$ cat src/rtl/pe.sv
// pe: 8-input priority encoder with registered 3-bit index and valid flag.
// D7 has the highest priority and D0 the lowest. The encode is computed
// combinationally from the request lines and captured on every rising edge
// of clk. rst clears all outputs immediately, without waiting for an edge.
module pe (
    input  logic clk,
    input  logic rst,
    input  logic D7,
    input  logic D6,
    input  logic D5,
    input  logic D4,
    input  logic D3,
    input  logic D2,
    input  logic D1,
    input  logic D0,
    output logic A2,
    output logic A1,
    output logic A0,
    output logic V
);

    // Index of the highest-numbered set bit.
    // An all-zero vector returns 3'b000, so the caller must use the valid
    // flag to tell "no request" apart from "D0 only".
    function automatic logic [2:0] prio_encode(input logic [7:0] req);
        logic [2:0] idx;
        idx = 3'b000;
        // Scan upward so that the highest set bit is the last one written.
        for (int i = 0; i < 8; i++) begin
            if (req[i] == 1'b1) begin
                idx = 3'(i);
            end else begin
                idx = idx;
            end
        end
        return idx;
    endfunction

    logic [7:0] req_s;
    logic [2:0] idx_s;
    logic       valid_s;
    logic [2:0] idx_r;
    logic       valid_r;

    assign req_s = {D7, D6, D5, D4, D3, D2, D1, D0};

    // Next-state encode of the current request lines.
    always_comb begin
        idx_s   = 3'b000;
        valid_s = 1'b0;
        case (req_s == 8'h00)
            1'b1: begin
                idx_s   = 3'b000;
                valid_s = 1'b0;
            end
            1'b0: begin
                idx_s   = prio_encode(req_s);
                valid_s = 1'b1;
            end
            default: begin
                idx_s   = 3'b000;
                valid_s = 1'b0;
            end
        endcase
    end

    // Output register: cleared asynchronously by rst, otherwise loaded every edge.
    always_ff @(posedge clk or posedge rst) begin
        if (rst) begin
            idx_r   <= 3'b000;
            valid_r <= 1'b0;
        end else begin
            idx_r   <= idx_s;
            valid_r <= valid_s;
        end
    end

    assign A2 = idx_r[2];
    assign A1 = idx_r[1];
    assign A0 = idx_r[0];
    assign V  = valid_r;

endmodule

$ cat config.mk
export PLATFORM = asap7
export DESIGN_NAME = pe
export DESIGN_NICKNAME = d
export VERILOG_FILES = /design/src/rtl/pe.sv
export SDC_FILE = /design/constraint.sdc
export NUM_CORES = 1
export LEC_CHECK = 0
export ABC_AREA = 1
export BUFFER_PORTS_ARGS = -buffer_cell BUFx2_ASAP7_75t_R
export CAP_MARGIN = 40
export CORE_AREA = 1 1 5.1 5.3
export CORNER = TC
export CTS_BUF_LIST = BUFx4_ASAP7_75t_R BUFx8_ASAP7_75t_R BUFx16f_ASAP7_75t_R
export DETAILED_ROUTE_END_ITERATION = 10
export DIE_AREA = 0 0 6.1 6.3
export PLACE_DENSITY = 0.46
export RECOVER_POWER = 25
export SLEW_MARGIN = 10
export SYNTH_ARGS = -nofsm -noshare
export SYNTH_HDL_FRONTEND = slang
export SYNTH_SLANG_ARGS = --single-unit
$ cat constraint.sdc
# times in ps, capacitances in fF
create_clock -name clk -period 80 [get_ports clk]
set_input_delay 0 -clock clk [delete_from_list [all_inputs] [get_ports clk]]
set_output_delay 0 -clock clk [all_outputs]
set_load 1 [all_outputs]
==> results of run 1 <==
-- area by class of cell --
cell class | instances | share of cell area, %
clock buffers | 3 | 4.73
inverters | 12 | 8.11
multi-input cells | 10 | 14.9
flip-flops and latches | 4 | 23.4
well taps | 30 | 13.5
tie cells | 4 | 2.70
repair buffers | 28 | 32.7
-- report_power, final --
part           switching (W)  total [W]  leakage, nW  internal (W)
sequential       0.000000585  0.0000542        0.802     0.0000537
combinational      0.0000162  0.0000388         3.37     0.0000226
clock              0.0000210  0.0000874        0.358     0.0000664
total              0.0000379   0.000180         4.53      0.000143
-- placed cells by master (no fill, tap or decap), types with 2 or more instances in the layout --
cell,synthesis,routed
BUFx3,0,5
DFFASRHQNx1,4,4
INVx1,12,12
AND3x1,2,2
NOR2x1,2,2
BUFx4,0,3
BUFx2,0,23
OAI21x1,2,2
TIEHIx1,1,4
NAND2x1,2,2
-- routing by layer --
metal	GRT usage [%]	vias up	routed length [µm]
M6	0	0	0
M5	3.70	0	7
M3	3.01	17	20
M1	-	138	-
M7	0	-	0
M2	3.30	124	13
M4	1.95	8	11
-- worst max-delay path, stage by stage, from the launching register on --
cell	delay, ps
DFFASRHQNx1	53
INVx1	11
BUFx3	17
-- state kept, by name, indices dropped and copies added (netlist names) --
name	count
V	1
idx_r	3
-- stage by stage --
stage	setup TNS (ps)	cell area (µm²)
after floorplan	0	3.18
after global placement	-35.3	5.09
after detailed placement	-37.1	5.09
after CTS	-185	6.47
after global routing	-199	6.47
final	-181	6.47
-- path summary, 6_finish.rpt --
| check | endpoint | slack (ps) | cells after the start |
|---|---|---|---|
| setup / recovery | A2 | -46 | 2 |
| hold / removal | idx_r[1]$_DFF_PP0_ | -0.4 | 4 |
| max in group asynchronous | V$_DFF_PP0_ | 59 | 5 |
| min in group asynchronous | idx_r[1]$_DFF_PP0_ | 5 | 5 |
-- cells by family after synthesis --
| logic type | Yosys count | synth area share (%) |
|---|---|---|
| and+or+nand+nor | 7 | 20.1 |
| DFF | 4 | 49.8 |
| AOI/OAI and AO/OA | 3 | 11.5 |
| buffers and inverters | 12 | 17.2 |
| other | 1 | 1.44 |
-- what timing repair did --
| action | in CTS | in global routing |
|---|---|---|
| hold buffers | 14 | 0 |
| setup endpoints to repair | 4 | 4 |
| gates resized for setup | 4 | 0 |
| endpoints found under the hold margin | 7 | 0 |
==> impl_metrics.toml, run 1 <==
[outcome]
outcome = "finished with violations"
violations = "negative hold slack, negative setup slack"

[drt]
via_per_inst = 3.15
wl_per_cell_um = 0.582
antenna_left = 0
dr.pass1.iters = 1
via_count = 287
totalWireLength_um = 53
drtIter0Drc = 0
drc = 0

[synthesis]
synth_seq_cells = 4
yosysTopAreaCellShare_pct = 49.8
synthMostInstantiatedCell = "INVx1"
avgSynthCellArea_um2 = 0.113
synth.cell_area_um2 = 3.05
ys_types = 9
synth_area_leader_cell = "DFFASRHQNx1"
syn_inst = 27
synthFlopType = "DFFASRHQNx1"
ys_warn_count = 1
ys_async_sr_fraction_pct = 100
synthTopCellsByCount = "INVx1 (12), DFFASRHQNx1 (4)"
seq_area_frac_synth_pct = 49.8
yosys-top-cells-area = "DFFASRHQNx1 (50%), INVx1 (17%), OAI21x1 (7.7%), AND3x1 (5.7%), NAND2x1 (5.7%)"

[critical_path]
critPathKind = "flop to output pin"
critical_path_required_ps = 80
cp-end-kind = "output pin"
cp_max_fo = 1
arrival_ps = 126
critPathLaunchType = "flop"
crit_start = "idx_r[2]$_DFF_PP0_"

[flow_run]
drv_cap = 0

[cells_and_area]
area_growth_pct = 112
antenna_cells = 0
final_util_pct = 39.5
final-seq-area_um2 = 1.52
final_cells = 91
n_fill_cell = 106
fin_nets = 73
drive_above_1_share_pct = 50.8
multi_input_area_um2 = 0.962

[sta]
fin_crit_sh_pct = 157
hold_violations = 1
worst_pin_slew_ps = 21.5
setup_ws_ps = -45.5
slew_violations = 0
fin_crit_ps = 126
slew_headroom_pct = 93.3
max_freq_mhz = 7970
rsz0062_at_grt = "true"
setup_violations = 4
hold_slack_ps = -0.441

[floorplan]
rows = 15
start_util_pct = 18.6
die_height_um = 6.30
die_x_um = 6.10
core_um2 = 16.4
io_pins = 14
die-area_um2 = 38.4

[grt]
grt_pass1_wl_um = 100
grt_max_degree = 5
grt_pass1_vias = 294
grt_overflow_total = 0
grt_use_total_pct = 2.31

[clock_network]
cts-buffers-inserted = 3
clockBufferDepth = 2
clk_pin_slew_ps = 10
htreeDepth = 1
cts_setup_buffers = 0
cts_root_buffer = "BUFx4"
cts_tree = "built"
cts_sinks = 4

[placement]
io_buffers = 13
place.gp.congestion = 0.457
pre_cts_ws_ps = -16.8
dp.cells = 74
hpwl_um = 47.3

[power_and_ir_drop]
total_power_w = 0.000180
power.leakage_nw = 4.53
power_density_nw_per_um2 = 27900
ir_worst_vdd_mv = 5.02

[hold_path]
hold_class = "primary input to flop"
hold_path.startpoint = "D6"
Note: power is estimated with default switching activity, not from simulation.
==> inputs of run 2 (changes only) <==
- GPL_TIMING_DRIVEN: unset -> 0
- REMOVE_ABC_BUFFERS: unset -> 1
==> run 2 against run 1 <==
  * The run ends with negative setup slack unresolved
  * Non-clock buffer count increased by 1
  * Flip-flop and latch count unchanged
  * Largest cell class unchanged
  * Clock power increased by 1%
  * Global-route usage increased by 0.33 points
  * Wire length increased by 13%
  * Critical endpoint is now A1
  * Hold slack improved by 2.1 ps
  * First-iteration DRC count unchanged
==> impl_metrics.toml, run 2 (same netlist as run 1, synthesis figures left out) <==
[drt]
wl_m4_um = 11
dr.pass1.iters = 1
routed.top_layer = "M5"
via_per_inst = 3.38
drc = 0
wl_per_cell_um = 0.652
antenna_left = 0
m2_length_um = 15
m3WireLength_um = 25
drtIter0Drc = 0
via_count = 311
totalWireLength_um = 60

[cells_and_area]
final_cells = 92
largest_reg_flops = 3
largest_register = "idx_r"
area_growth_pct = 114
drive_above_1_share_pct = 51.6
antenna_cells = 0
most-common-layout-cells = "BUFx2 (25), INVx1 (12), DFFASRHQNx1 (4), TIEHIx1 (4), BUFx3 (4)"
mostFrequentLayoutCell = "BUFx2"
fin_nets = 74

[placement]
io_buffers = 13
hpwl_um = 47
dp.cells = 73
place.gp.congestion = 0.457

[power_and_ir_drop]
pwr-share-clk_pct = 48.6
p_sw_w = 0.0000397
power.internal_w = 0.000143
power_density_nw_per_um2 = 28000
p_sw_share_pct = 21.7
combPwrFrac_pct = 21.7
seqPwrFrac_pct = 29.7
power.leakage_nw = 4.58
ir_worst_vdd_mv = 5.28

[critical_path]
cp_slowest_cell = "DFFASRHQNx1"
path_cells = "INVx1 -> BUFx3"
critPathLaunchType = "flop"
critPathKind = "flop to output pin"
cp_max_fo = 1
arrival_ps = 126
critical_path_required_ps = 80
cp-end-kind = "output pin"
critical-path-max-stage-delay_ps = 54

[outcome]
outcome = "finished with violations"
violations = "negative setup slack"

[sta]
rsz0062_at_grt = "true"
worst_pin_slew_ps = 22.1
setup_violations = 4
setup_ws_ps = -46.3
hold_slack_ps = 1.65
fin_crit_sh_pct = 158
hold_violations = 0
slew_violations = 0
fin_tns_setup_ps = -182
fin_crit_ps = 126
slew_headroom_pct = 93.1
max_freq_mhz = 7920

[floorplan]
start_util_pct = 18.6
core_um2 = 16.4
rows = 15
die-area_um2 = 38.4
die_x_um = 6.10
io_pins = 14
die_height_um = 6.30

[grt]
grt_pass1_vias = 367
grt_use_total_pct = 2.64
grt_pass1_wl_um = 120
grt_max_degree = 5
grt_overflow_total = 0

[hold_path]
hold_class = "primary input to flop"

[clock_network]
cts_sinks = 4
clk_pin_slew_ps = 10
cts-buffers-inserted = 3
htreeDepth = 1
cts_setup_buffers = 0
cts_root_buffer = "BUFx4"
clockBufferDepth = 2
cts_tree = "built"

[flow_run]
drv_cap = 0
[run 2: cell count changes in the layout (fill, tap and decap cells not counted), sizes merged]
cell | before | now
BUF | 31 | 32
[run 2: metrics by stage]
step / util, % / cell area [µm²] / power [W] / setup slack, ps
after global placement: 30.5 / 5.00 / 0.0000807 / -16.5
final: 39.8 / 6.53 / 0.000183 / -46.3
after floorplan: - / 3.18 / 0.0000677 / 9.36
after detailed placement: 30.5 / 5.00 / 0.0000810 / -17.1
after CTS: 39.8 / 6.53 / 0.000184 / -46.3
after global routing: 39.8 / 6.53 / 0.000189 / -50.3
[run 2: critical path: cells and delay by family, from the launching register on]
family	cells	cell delay (ps)
buffers and inverters	2	29
DFF	1	54
[run 2: final timing paths]
check / from / depth (start not counted) / slack (ps) / to
max: idx_r[1]$_DFF_PP0_ / 2 / -46 / A1
min: D1 / 4 / 2 / V$_DFF_PP0_
max in group asynchronous: rst / 5 / 59 / V$_DFF_PP0_
min in group asynchronous: rst / 5 / 6 / idx_r[0]$_DFF_PP0_
[run 2: area by class of cell]
| type | count | area (µm²) |
|---|---|---|
| fill | 87 | 9.87 |
| timing repair buffer | 29 | 2.17 |
| sequential | 4 | 1.52 |
| multi-input combinational | 10 | 0.962 |
| tap | 30 | 0.875 |
| inverter | 12 | 0.525 |
| clock buffer | 3 | 0.306 |
| tie | 4 | 0.175 |
[run 2: power by group through the flow]
stage | Clock, W | Sequential [W] | Combinational (W)
after floorplan | 0 | 0.0000551 | 0.0000126
after global placement | 0 | 0.0000551 | 0.0000256
after detailed placement | 0 | 0.0000551 | 0.0000258
after CTS | 0.0000899 | 0.0000542 | 0.0000399
after global routing | 0.0000920 | 0.0000543 | 0.0000423
final | 0.0000887 | 0.0000542 | 0.0000397
[run 2: routing by layer]
layer | vias up | GRT usage, %
M1 | 140 | -
M2 | 146 | 3.51
M3 | 17 | 4.31
M4 | 8 | 1.95
M5 | 0 | 3.59
M6 | 0 | 0
M7 | - | 0
[run 2: timing repair]
action / CTS / global route
hold buffers: 16 / 0
pin swaps: 0 / 0
endpoints found under the setup margin: 4 / 4
resized for setup: 4 / 0
hold endpoints to repair: 7 / 0
==> inputs of run 3 (changes only) <==
- PLACE_DENSITY: 0.46 -> unset
- PLACE_DENSITY_LB_ADDON: unset -> 0.08
==> run 3 against run 2 <==
  * The flow still finishes with violations (negative setup slack)
  * Wire length is the same
  * Die area is the same
  * Critical path depth is the same
  * Core utilization shrank 0.44 points
  * Largest cell class unchanged
  * Hold slack lost 1.4 ps
  * First-iteration DRC count is the same
  * Clock power is essentially flat
  * Flip-flop and latch count is the same
==> impl_metrics.toml, run 3 (same netlist as run 1, synthesis figures left out) <==
[placement]
place.gp.congestion = 0.472
io_buffers = 13
hpwl_um = 51.6
pre_cts_ws_ps = -18.1
dp.cells = 73

[clock_network]
cts-buffers-inserted = 3
cts_tree = "built"
htreeDepth = 1
clockBufferDepth = 2
clk_pin_slew_ps = 10
cts_sinks = 4
cts_root_buffer = "BUFx4"

[cells_and_area]
mostFrequentLayoutCell = "BUFx2"
drive_above_1_share_pct = 50.8
largest_reg_flops = 3
most-common-layout-cells = "BUFx2 (24), INVx1 (12), DFFASRHQNx1 (4), TIEHIx1 (4), BUFx3 (4)"
antenna_cells = 0
final_cells = 91
area_growth_pct = 112
fin_nets = 73
largest_register = "idx_r"

[drt]
wl_per_cell_um = 0.659
m2_length_um = 18
via_per_inst = 3.37
dr.pass1.iters = 1
totalWireLength_um = 60
m3WireLength_um = 26
drc = 0
via_count = 307
wl_m4_um = 10
drtIter0Drc = 0
antenna_left = 0

[sta]
worst_pin_slew_ps = 21.6
slew_headroom_pct = 93.2
setup_violations = 4
max_freq_mhz = 7910
setup_ws_ps = -46.5
hold_violations = 0
fin_crit_sh_pct = 158
slew_violations = 0
rsz0062_at_grt = "true"
fin_crit_ps = 127

[critical_path]
crit_start = "idx_r[0]$_DFF_PP0_"
critical_path_required_ps = 80
critPathKind = "flop to output pin"
cp_slowest_cell = "DFFASRHQNx1"
cp_max_fo = 1
critPathLaunchType = "flop"
arrival_ps = 127
cp-endpoint = "A0"
cp-end-kind = "output pin"
path_cells = "INVx1 -> BUFx3"
critical-path-max-stage-delay_ps = 54

[floorplan]
io_pins = 14
die_x_um = 6.10
start_util_pct = 18.6
rows = 15
die_height_um = 6.30
core_um2 = 16.4
die-area_um2 = 38.4

[grt]
grt_use_total_pct = 2.44
grt_max_degree = 5
grt_overflow_total = 0
grt_pass1_vias = 359
grt_pass1_wl_um = 116

[power_and_ir_drop]
power_density_nw_per_um2 = 28200
power.leakage_nw = 4.49
ir_worst_vdd_mv = 7.10

[flow_run]
drv_cap = 0

[outcome]
violations = "negative setup slack"
outcome = "finished with violations"

[hold_path]
hold_class = "primary input to flop"
## run 3: per-layer routing
layer  vias to the layer above  track usage (%)  part of all wire (%)
M7                           -                0                     0
M6                           0                0                     0
M5                           0             2.72                   8.3
M4                           5             1.49                    17
M3                          18             4.48                    43
M2                         146             3.49                    30
M1                         138                -                     -
## run 3: worst min-delay path by stage
stage / from / to / cells after the start
after floorplan: rst / V$_DFF_PP0_ / 1
after global placement: rst / idx_r[1]$_DFF_PP0_ / 2
after detailed placement: rst / idx_r[0]$_DFF_PP0_ / 2
after CTS: D6 / idx_r[1]$_DFF_PP0_ / 4
after global routing: D6 / idx_r[1]$_DFF_PP0_ / 4
final: D6 / idx_r[1]$_DFF_PP0_ / 4
## run 3: what timing repair did
item                                    4_1_cts  5_1_grt
endpoints found under the setup margin        4        4
pin swaps                                     0        0
resized for setup                             4        0
hold buffers                                 15        0
setup buffers                                 0        0
hold endpoints to repair                      7        0
## run 3: final cells by class
class	count	area (µm²)
timing repair buffer	28	2.10
tie	4	0.175
fill	97	9.94
tap	30	0.875
sequential	4	1.52
clock buffer	3	0.306
multi-input combinational	10	0.962
inverter	12	0.525
## run 3: power by group
group | total [W] | switching, W | internal (W) | leakage [nW]
Clock | 0.0000890 | 0.0000225 | 0.0000664 | 0.358
Sequential | 0.0000542 | 0.000000596 | 0.0000536 | 0.802
Combinational | 0.0000388 | 0.0000165 | 0.0000223 | 3.33
Total | 0.000182 | 0.0000397 | 0.000142 | 4.49
## run 3: critical path, delay by kind of cell, from the launching register on
| family | cells | cell delay, ps |
|---|---|---|
| flops | 1 | 54 |
| buf+inv | 2 | 29 |
## run 3: per-stage QoR
stage	util [%]	power [W]	TNS, ps	area (µm²)	hold WS [ps]
after floorplan	-	0.0000677	0	3.18	-12.5
after global placement	30.5	0.0000806	-37.8	5.00	5.79
after detailed placement	30.5	0.0000811	-46.5	5.00	5.88
after CTS	39.4	0.000182	-188	6.46	0.223
after global routing	39.4	0.000187	-198	6.46	1.26
final	39.4	0.000182	-184	6.46	0.225
